<file path="src/rtl/pulse_feature_pkg.sv">
// Shared state, record type and width helpers for the pulse feature extractor.
// The record struct is laid out for the package default widths.
package pulse_feature_pkg;

   localparam int PF_DATA_W = 8;
   localparam int PF_CNT_W  = 16;
   localparam int PF_POS_W  = 32;

   function automatic int area_w(input int dw, input int cw);
      return dw + cw;
   endfunction

   function automatic int sq_w(input int dw, input int cw);
      return 2 * dw + cw;
   endfunction

   function automatic int cube_w(input int dw, input int cw);
      return 3 * dw + cw;
   endfunction

   localparam int PF_AREA_W = area_w(PF_DATA_W, PF_CNT_W);
   localparam int PF_SQ_W   = sq_w(PF_DATA_W, PF_CNT_W);
   localparam int PF_CUBE_W = cube_w(PF_DATA_W, PF_CNT_W);

   typedef enum logic [1:0] {
      IDLE,
      IN_PULSE,
      WAIT_LOW
   } state_t;

   typedef struct packed {
      logic [PF_CNT_W-1:0]  len;
      logic [PF_POS_W-1:0]  pos;
      logic [PF_DATA_W-1:0] peak;
      logic [PF_CNT_W-1:0]  idx;
      logic [PF_AREA_W-1:0] front;
      logic [PF_AREA_W-1:0] behind;
      logic [PF_AREA_W-1:0] total;
      logic [PF_SQ_W-1:0]   sq;
      logic [PF_CUBE_W-1:0] cube;
      logic                 truncated;
   } feat_rec_t;

endpackage

</file>
<file path="src/rtl/pulse_feature_accum.sv">
// Per-pulse running accumulators: length, position, peak, areas and powers.
// PULSE_FEATURE_CUBE_EN adds the third-power accumulator.
module pulse_feature_accum
   import pulse_feature_pkg::*;
#(
   parameter int DATA_W = PF_DATA_W,
   parameter int CNT_W  = PF_CNT_W,
   parameter int POS_W  = PF_POS_W
) (
   input  logic                              Clk,
   input  logic                              Rst,
   input  logic                              start,
   input  logic                              step,
   input  logic                              clear,
   input  logic [DATA_W-1:0]                 sample,
   input  logic [POS_W-1:0]                  sample_pos,
   output logic [CNT_W-1:0]                  len,
   output logic [POS_W-1:0]                  pos,
   output logic [DATA_W-1:0]                 peak,
   output logic [CNT_W-1:0]                  idx,
   output logic [area_w(DATA_W,CNT_W)-1:0]   front,
   output logic [area_w(DATA_W,CNT_W)-1:0]   total,
   output logic [sq_w(DATA_W,CNT_W)-1:0]     sq,
   output logic [cube_w(DATA_W,CNT_W)-1:0]   cube
);

   localparam int AW = area_w(DATA_W, CNT_W);
   localparam int SW = sq_w(DATA_W, CNT_W);

   logic [AW-1:0] x_a;
   logic [SW-1:0] x_sq;

   assign x_a  = AW'(sample);
   assign x_sq = SW'(sample) * SW'(sample);

   always_ff @(posedge Clk or posedge Rst) begin
      if (Rst) begin
         len   <= '0;
         pos   <= '0;
         peak  <= '0;
         idx   <= '0;
         front <= '0;
         total <= '0;
         sq    <= '0;
      end else if (clear) begin
         len   <= '0;
         pos   <= '0;
         peak  <= '0;
         idx   <= '0;
         front <= '0;
         total <= '0;
         sq    <= '0;
      end else if (start) begin
         len   <= CNT_W'(1);
         pos   <= sample_pos;
         peak  <= sample;
         idx   <= '0;
         front <= x_a;
         total <= x_a;
         sq    <= x_sq;
      end else if (step) begin
         len   <= len + CNT_W'(1);
         total <= total + x_a;
         sq    <= sq + x_sq;
         // strict compare keeps the first of equal peaks
         if (sample > peak) begin
            peak  <= sample;
            idx   <= len;
            front <= total + x_a;
         end
      end
   end

`ifdef PULSE_FEATURE_CUBE_EN
   localparam int CW = cube_w(DATA_W, CNT_W);

   logic [CW-1:0] x_cu;

   assign x_cu = CW'(sample) * CW'(sample) * CW'(sample);

   always_ff @(posedge Clk or posedge Rst) begin
      if (Rst)
         cube <= '0;
      else if (clear)
         cube <= '0;
      else if (start)
         cube <= x_cu;
      else if (step)
         cube <= cube + x_cu;
   end
`else
   assign cube = '0;
`endif

endmodule

</file>
<file path="src/rtl/pulse_feature_extractor.sv">
// Streaming pulse detector with on-the-fly feature record and valid/ready output.
// PULSE_FEATURE_CUBE_EN enables the Sum_cube accumulator.
module pulse_feature_extractor
   import pulse_feature_pkg::*;
#(
   parameter int DATA_W  = PF_DATA_W,
   parameter int CNT_W   = PF_CNT_W,
   parameter int POS_W   = PF_POS_W,
   parameter int MAX_LEN = 1024
) (
   input  logic                              Clk,
   input  logic                              Rst,
   input  logic                              Extract_en,
   input  logic                              Sample_valid,
   input  logic [DATA_W-1:0]                 Sample_data,
   input  logic [POS_W-1:0]                  Sample_pos,
   input  logic [DATA_W-1:0]                 Threshold,
   input  logic [CNT_W-1:0]                  Min_len,
   output logic                              Feature_valid,
   input  logic                              Feature_ready,
   output logic [CNT_W-1:0]                  Pulse_len,
   output logic [POS_W-1:0]                  Pulse_pos,
   output logic [DATA_W-1:0]                 Peak_value,
   output logic [CNT_W-1:0]                  Peak_index,
   output logic [area_w(DATA_W,CNT_W)-1:0]   Front_area,
   output logic [area_w(DATA_W,CNT_W)-1:0]   Behind_area,
   output logic [area_w(DATA_W,CNT_W)-1:0]   Total_area,
   output logic [sq_w(DATA_W,CNT_W)-1:0]     Sum_sq,
   output logic [cube_w(DATA_W,CNT_W)-1:0]   Sum_cube,
   output logic                              Truncated,
   output logic [CNT_W-1:0]                  Pulse_count,
   output logic [CNT_W-1:0]                  Drop_count,
   output logic                              Busy
);

   localparam int AW = area_w(DATA_W, CNT_W);
   localparam int SW = sq_w(DATA_W, CNT_W);
   localparam int CW = cube_w(DATA_W, CNT_W);

   state_t            state;
   feat_rec_t         rec;
   logic              consume;
   logic              hit;
   logic              start;
   logic              step;
   logic              clear;
   logic              close;
   logic              trunc;
   logic              keep;
   logic              load;
   logic              hs;
   logic [CNT_W-1:0]  a_len;
   logic [POS_W-1:0]  a_pos;
   logic [DATA_W-1:0] a_peak;
   logic [CNT_W-1:0]  a_idx;
   logic [AW-1:0]     a_front;
   logic [AW-1:0]     a_total;
   logic [SW-1:0]     a_sq;
   logic [CW-1:0]     a_cube;

   assign consume = Sample_valid & Extract_en;
   assign hit     = Sample_data >= Threshold;

   always_comb begin
      start = 1'b0;
      step  = 1'b0;
      clear = 1'b0;
      close = 1'b0;
      trunc = 1'b0;
      unique case (state)
         IDLE: start = consume & hit;
         IN_PULSE: begin
            if (!Extract_en) begin
               clear = 1'b1;
            end else if (Sample_valid) begin
               if (!hit) begin
                  close = 1'b1;
               end else if (a_len < CNT_W'(MAX_LEN)) begin
                  step = 1'b1;
               end else begin
                  close = 1'b1;
                  trunc = 1'b1;
               end
            end
         end
         WAIT_LOW: clear = ~Extract_en;
         default: ;
      endcase
   end

   always_ff @(posedge Clk or posedge Rst) begin
      if (Rst) begin
         state <= IDLE;
      end else begin
         unique case (state)
            IDLE:
               if (start) state <= IN_PULSE;
            IN_PULSE:
               if (clear || (close && !trunc)) state <= IDLE;
               else if (trunc) state <= WAIT_LOW;
            WAIT_LOW:
               if (clear || (consume && !hit)) state <= IDLE;
            default: state <= IDLE;
         endcase
      end
   end

   pulse_feature_accum #(
      .DATA_W (DATA_W),
      .CNT_W  (CNT_W),
      .POS_W  (POS_W)
   ) u_accum (
      .Clk        (Clk),
      .Rst        (Rst),
      .start      (start),
      .step       (step),
      .clear      (clear),
      .sample     (Sample_data),
      .sample_pos (Sample_pos),
      .len        (a_len),
      .pos        (a_pos),
      .peak       (a_peak),
      .idx        (a_idx),
      .front      (a_front),
      .total      (a_total),
      .sq         (a_sq),
      .cube       (a_cube)
   );

   // a handshake this cycle frees the register for the new record
   assign keep = close & (a_len >= Min_len);
   assign hs   = Feature_valid & Feature_ready;
   assign load = keep & (~Feature_valid | Feature_ready);

   always_ff @(posedge Clk or posedge Rst) begin
      if (Rst) begin
         Feature_valid <= 1'b0;
         rec           <= '0;
         Pulse_count   <= '0;
         Drop_count    <= '0;
      end else begin
         if (hs)
            Pulse_count <= Pulse_count + CNT_W'(1);
         if (load) begin
            Feature_valid <= 1'b1;
            rec <= '{
               len:       a_len,
               pos:       a_pos,
               peak:      a_peak,
               idx:       a_idx,
               front:     a_front,
               behind:    a_total - a_front,
               total:     a_total,
               sq:        a_sq,
               cube:      a_cube,
               truncated: trunc
            };
         end else if (hs) begin
            Feature_valid <= 1'b0;
         end
         if (keep && !load && !(&Drop_count))
            Drop_count <= Drop_count + CNT_W'(1);
      end
   end

   assign Pulse_len   = rec.len;
   assign Pulse_pos   = rec.pos;
   assign Peak_value  = rec.peak;
   assign Peak_index  = rec.idx;
   assign Front_area  = rec.front;
   assign Behind_area = rec.behind;
   assign Total_area  = rec.total;
   assign Sum_sq      = rec.sq;
   assign Sum_cube    = rec.cube;
   assign Truncated   = rec.truncated;
   assign Busy        = (state == IN_PULSE);

endmodule

</file>
<file path="config.mk">
export PLATFORM = asap7
export DESIGN_NAME = pulse_feature_extractor
export DESIGN_NICKNAME = d
export VERILOG_FILES = /design/src/rtl/pulse_feature_pkg.sv /design/src/rtl/pulse_feature_accum.sv /design/src/rtl/pulse_feature_extractor.sv
export SDC_FILE = /design/constraint.sdc
export NUM_CORES = 1
export LEC_CHECK = 0
export ABC_AREA = 1
export BUFFER_PORTS_ARGS = -buffer_cell BUFx2_ASAP7_75t_R
export CORE_ASPECT_RATIO = 0.6
export CORE_UTILIZATION = 59
export CORNER = BC
export DETAILED_ROUTE_END_ITERATION = 8
export MAX_ROUTING_LAYER = M5
export PLACE_DENSITY = 0.87
export SLEW_MARGIN = 0
export SYNTH_ARGS = -nofsm -noshare
export SYNTH_HDL_FRONTEND = slang
export SYNTH_SLANG_ARGS = --single-unit
</file>
<file path="constraint.sdc">
# times in ps, capacitances in fF
create_clock -name Clk -period 970 [get_ports Clk]
set_input_delay 97 -clock Clk [delete_from_list [all_inputs] [get_ports Clk]]
set_output_delay 97 -clock Clk [all_outputs]
set_load 3 [all_outputs]
</file>
==> metrics.md, run 1 <==
| Metric | Value |
|---|---|
| Commonest non-fill, non-tap cells in the layout | 423 x INVx1, 364 x DFFASRHQNx1, 364 x TIEHIx1 |
| Post-synth top flop | DFFASRHQNx1 |
| Final setup vio count | 0 |
| DR pass1 iterations | 4 |
| Tightest Pin Transition | 259 ps |
| Power Dens Cells | 5930 mW/mm² |
| First-pass GRT wire length | 10200 µm |
| Avg WL per Cell | 2.16 µm |
| Yosys cell types | 43 |
| Pin count of the biggest net entering global routing | 121 |
| Largest stage delay, worst path | 100 ps |
| Crit path arrival time | 720 ps |
| Vias per inst | 7.07 |
| CP max stage cell | NAND2x1 |
| Proportion of layout cells with a drive suffix above 1 | 0.220 |
| Avg Cell Area, Syn | 0.135 µm² |
| Via Count | 21300 |
| Area delta synth->final | 13.8% |
| Total core area | 506 µm² |
| Crit path max-delay family | simple AND/OR/NAND/NOR gates |
| Final ANT Viol Nets | 0 |
| Clock insertion delay at the later pin of the skew report | 71 ps |
| Final total power | 2060 µW |
| Synth Warn # | 1 |
| Die W | 31.3 µm |
| Outcome | complete, no violations |
| Htree depth | 1 |
| CTS clk-pin slew, worst paths | 17 ps |
| Grt ovf | 0 |
| RSZ-0062 raised after global routing | no |
| GR Layer Usage M3 | 0.254 |
| Worst EP required | 1018 ps |
| Commonest non-fill, non-tap cell in the layout | INVx1 |
| M2 Use GR | 0.310 |
| Total Nets Final | 2933 |
| Worst VDD drop | 2.74 mV |
| GP Congestion | 0.668 |
| Initial DRC count | 666 |
| Hold Violations, Final | 0 |
| Place WS | 245 ps |
| Final wirelength | 6520 µm |
| Top Usage Layer GRT | M2 |
| # clock sinks | 364 |
| Dpl hpwl | 4930 µm |
| DRC violations left | 0 |
| Final Util | 0.686 |
| Register area share after synthesis | 0.453 |
| # IOs | 320 |
| Setup TNS | 0 ps |
| CTS Hold Bufs | 0 |
| CTS tree | built |
| P_leak | 0.172 µW |
| Die area | 615 µm² |
| I/O Buffers | 279 |
| Synth Cell Area | 305 µm² |
| Crit start category | primary input |
| Min-delay worst type | register to register |
| CTS resizes | 0 |
| Max-slew headroom | 0.192 |
| Synth async-reset ratio | 1.00 |
| Initial Util | 0.603 |
| M4 Use GR | 0.0324 |
| Final min period | 671 ps |
| GRT Util Overall | 0.165 |
| Final period util | 0.692 |
| Number of diodes | 0 |
| CP Buf/Inv Count | 5 |
| CTS buffer count | 19 |
| Slew Limit Fails | 0 |
| Clock skew | 10.1 ps |
| Register bit count reported by yosys | 364 |
| Clk root buf | BUFx8 |
| Crit end category | register |
| Row count | 64 |
| Critical-path cell list | BUFx2, INVx1, AO22x1, AOI22x1, OA21x2, NOR3x1, OA21x2, AOI21x1, AND3x1, NAND2x1, NAND2x1, BUFx3, INVx2, NAND2x2, INVx2, NOR2x1, AO21x1 |
| Fmax | 1490 MHz |
| # Max-Cap Violations | 0 |
| Hold_ws | 38.4 ps |
| Max Root-Sink Buffers | 3 |
| Syn Inst Count | 2262 |
| Smallest setup slack after layout | 299 ps |
| Die H | 19.6 µm |
| Crit path max fanout | 44 |
| Kind of critical path | primary input to register |
| Post-CTS setup buffers | 0 |
| Vias in the first global route | 19800 |
cell families after synthesis:
family,count (synthesis),share of synthesized area
flops,364,0.453
fa+ha+maj,39,0.0223
other cells,2,0.000287
buf+inv,567,0.0953
compound gates,535,0.181
xor+xnor,101,0.0532
simple gates,654,0.196
flip-flops by register name (all words and copies together) (netlist names):
register,count
Pulse_len,16
u_accum.front,24
Feature_valid,1
u_accum.len,16
Peak_value,8
u_accum.idx,16
u_accum.total,24
Pulse_pos,32
Front_area,24
u_accum.sq,32
state,2
Sum_sq,32
Drop_count,16
u_accum.peak,8
u_accum.pos,32
Behind_area,24
Pulse_count,16
Total_area,24
Truncated,1
Peak_index,16
through the flow:
stage	std cells	area (µm²)
after global routing	3014	347
after floorplan	2664	322
after global placement	2980	339
after detailed placement	2980	339
after CTS	3013	347
final	3014	347
cell type report:
type / instances / area (µm²)
Fill cell: 2461 / 159
Tap cell: 161 / 4.69
Clock inverter: 7 / 1.14
Clock buffer: 26 / 6.91
Sequential cell: 364 / 138
Tie cell: 404 / 17.7
Inverter: 432 / 19.1
Timing Repair Buffer: 291 / 21.7
Multi-Input combinational cell: 1329 / 138
synth_stat cells, types with 2 or more instances:
cell type,number,area share
INVx1,425,0.061
DFFASRHQNx1,364,0.45
NOR2x1,299,0.086
AO21x1,286,0.082
BUFx2,132,0.032
NAND2x1,126,0.036
AND2x2,96,0.028
AND3x1,78,0.022
XOR2x2,70,0.037
OAI21x1,59,0.023
AO32x1,48,0.018
AOI21x1,47,0.018
OA21x2,35,0.012
XNOR2x2,30,0.016
FAx1,23,0.015
MAJx2,16,0.0069
AO22x1,13,0.0056
OA211x2,13,0.0050
OAI22x1,11,0.0053
NOR3x1,10,0.0053
NAND2x2,9,0.0043
OR2x2,9,0.0026
AOI22x1,8,0.0038
AOI211x1,7,0.0040
NOR2x2,7,0.0033
AND4x1,6,0.0020
INVx2,6,0.0011
NAND3x1,5,0.0026
OA22x2,5,0.0024
AND5x1,2,0.00077
AO221x1,2,0.00096
BUFx6f,2,0.00096
OR3x1,2,0.00057
OR4x1,2,0.00067
final timing paths:
kind | depth (start not counted) | slack, ps | start | end
setup / recovery | 17 | 299 | Sample_data[0] | u_accum.front[5]
hold / removal | 1 | 38 | Behind_area[0] | Behind_area[0]
setup reg to reg | 26 | 415 | u_accum.total[0] | u_accum.front[23]
hold reg to reg | 1 | 38 | Behind_area[0] | Behind_area[0]
max in group asynchronous | 4 | 737 | Rst | Sum_sq[17]
min in group asynchronous | 2 | 40 | Rst | Total_area[16]
per-layer routing:
metal | routed length [µm] | vias to the layer above
M1 | - | 7764
M2 | 2270 | 11600
M3 | 3140 | 1678
M4 | 862 | 283
M5 | 258 | 0
M6 | 0 | 0
M7 | 0 | -
worst register-to-register path, stage delays in order, from the launching register on:
cell and delay, ps:
DFFASRHQNx1 48, INVx1 27, NAND2x1 14, FAx1 18
INVx1 13, FAx1 23, FAx1 22, INVx1 18
FAx1 24, NOR2x1 16, OAI22x1 14, FAx1 33
INVx1 20, NOR2x1 16, AND3x1 27, AND3x1 26
NAND2x1 15, NOR2x1 14, NAND2x1 15, NOR2x1 17
AND3x1 24, AND2x2 19, AND3x1 23, NAND2x1 10
XNOR2x2 20, NOR2x1 9, AO21x1 16
where the power goes:
group | internal [µW] | total [µW] | switching [µW]
Sequential | 542 | 636 | 94.0
Clock | 206 | 408 | 203
Combinational | 461 | 1010 | 551
Total | 1210 | 2060 | 848
(Power assumes the default switching activity.)
==> run 2: changes to the inputs <==
- CORE_UTILIZATION: 59 -> 53
- PLACE_DENSITY: 0.87 -> 0.83
- clock period: 970 -> 590 ps (I/O delays scaled with it)
==> run 2 against run 1 <==
Wire length is 1.1% lower. Largest cell class unchanged. First-iteration DRC count is 17% lower. Critical path depth rose by 10. Highest routed layer unchanged.
==> metrics.md, run 2 (synthesis gave the netlist of run 1 again) <==
| Metric | Value |
|---|---|
| Pin count of the biggest net entering global routing | 110 |
| GP Congestion | 0.639 |
| DRC violations left | 0 |
| Tightest Pin Transition | 179 ps |
| Hold Violations, Final | 0 |
| Die H | 20.6 µm |
| Max-slew headroom | 0.442 |
| CTS tree | built |
| Die W | 33.0 µm |
| Total Nets Final | 2986 |
| Via Count | 21300 |
| CTS resizes | 0 |
| I/O Buffers | 279 |
| Area delta synth->final | 15.4% |
| CP max stage cell | FAx1 |
| Final wirelength | 6460 µm |
| Post-CTS setup buffers | 0 |
| CP Buf/Inv Count | 6 |
| Htree depth | 1 |
| Clock insertion delay at the later pin of the skew report | 71 ps |
| Commonest non-fill, non-tap cells in the layout | 422 x INVx1, 364 x DFFASRHQNx1, 364 x TIEHIx1 |
| Slew Limit Fails | 0 |
| Dpl hpwl | 4900 µm |
| Non-filler instance count after layout | 3077 |
| Die area | 678 µm² |
| P_leak | 0.176 µW |
| Outcome | complete, no violations |
| Crit start category | primary input |
| Clk root buf | BUFx8 |
| Worst path most repeated cell | OAI21x1 |
| Worst VDD drop | 3.76 mV |
| Crit path max fanout | 5 |
| Final min period | 555 ps |
| Number of diodes | 0 |
| Avg WL per Cell | 2.10 µm |
| # IOs | 320 |
| CTS clk-pin slew, worst paths | 16 ps |
| Total core area | 567 µm² |
| Hold_ws | 2.76 ps |
| Initial DRC count | 553 |
| Min-delay worst type | primary input to register |
| Worst EP required | 642 ps |
| Clock skew | 9.62 ps |
| RSZ-0062 raised after global routing | no |
| Setup TNS | 0 ps |
| Crit path max-delay family | simple AND/OR/NAND/NOR gates |
| Fillers | 2817 |
| Initial Util | 0.537 |
| Design Area, Final | 352 µm² |
| M2 WL | 2370 µm |
| # Max-Cap Violations | 0 |
| Fmax | 1800 MHz |
| Final ANT Viol Nets | 0 |
| Grt ovf | 0 |
| Vias per inst | 6.92 |
| Max Root-Sink Buffers | 3 |
| DR WL M3 | 3110 µm |
| Proportion of layout cells with a drive suffix above 1 | 0.234 |
| DR pass1 iterations | 4 |
| Commonest non-fill, non-tap cell in the layout | INVx1 |
| Placed instance count | 3014 |
| Final period util | 0.940 |
| Row count | 68 |
| Largest stage delay, worst path | 79 ps |
| First-pass GRT wire length | 10100 µm |
| Routed M4 length | 747 µm |
| Final setup vio count | 0 |
| Vias in the first global route | 19500 |
| Crit path arrival time | 607 ps |
| Power Dens Cells | 9630 mW/mm² |
| Crit end category | register |
| CTS buffer count | 19 |
| Kind of critical path | primary input to register |
| GRT Util Overall | 0.146 |
| Area after DPL | 341 µm² |
| # clock sinks | 364 |
run 2: cell count changes in the layout (fill, tap and decap cells not counted), sizes merged:
cell     previous run  this run
INV               437       436
BUF               317       373
CKINVDC             2         0
run 2: metrics by stage:
step / setup slack [ps] / util / power (µW)
2_1_floorplan: 0.0192 / - / 2480
3_3_place_gp: -16.0 / 0.602 / 2690
3_5_place_dp: -23.7 / 0.602 / 2710
4_1_cts: 44.6 / 0.619 / 3390
5_1_grt: 21.4 / 0.620 / 3500
6_report: 35.4 / 0.620 / 3390
run 2: routing by layer:
layer	global-route usage	up-vias	share of wire
M7	-	-	0
M6	-	0	0
M5	0.0221	0	0.035
M4	0.0271	270	0.12
M3	0.222	1537	0.48
M2	0.280	11600	0.37
M1	-	7869	-
run 2: worst paths after layout:
check | from | to | slack [ps] | depth (start not counted)
worst max-delay path | Sample_data[6] | u_accum.sq[28] | 35 | 27
worst min-delay path | Sample_pos[23] | u_accum.pos[23] | 3 | 2
worst max register to register | u_accum.total[0] | u_accum.total[23] | 49 | 26
worst min register to register | Behind_area[0] | Behind_area[0] | 39 | 1
max in group asynchronous | Rst | Drop_count[8] | 413 | 5
min in group asynchronous | Rst | Total_area[18] | 8 | 3
run 2: area by class of cell:
type,instances,area [µm²],area share
clock buffers,29,7.44,0.0211
flip-flops and latches,364,138,0.392
repair buffers,344,26.1,0.0743
inverters,432,19.1,0.0544
well taps,171,4.99,0.0142
multi-input cells,1329,138,0.392
tie cells,404,17.7,0.0502
clock inverters,4,0.394,0.00112
run 2: power by group:
part	internal (µW)	switching [µW]
Clock	357	322
Combinational	767	901
Sequential	892	149
Total	2020	1370
run 2: timing repair:
action	4_1_cts	5_1_grt
hold endpoints to repair	25	26
hold buffers	25	4
endpoints found under the setup margin	0	0
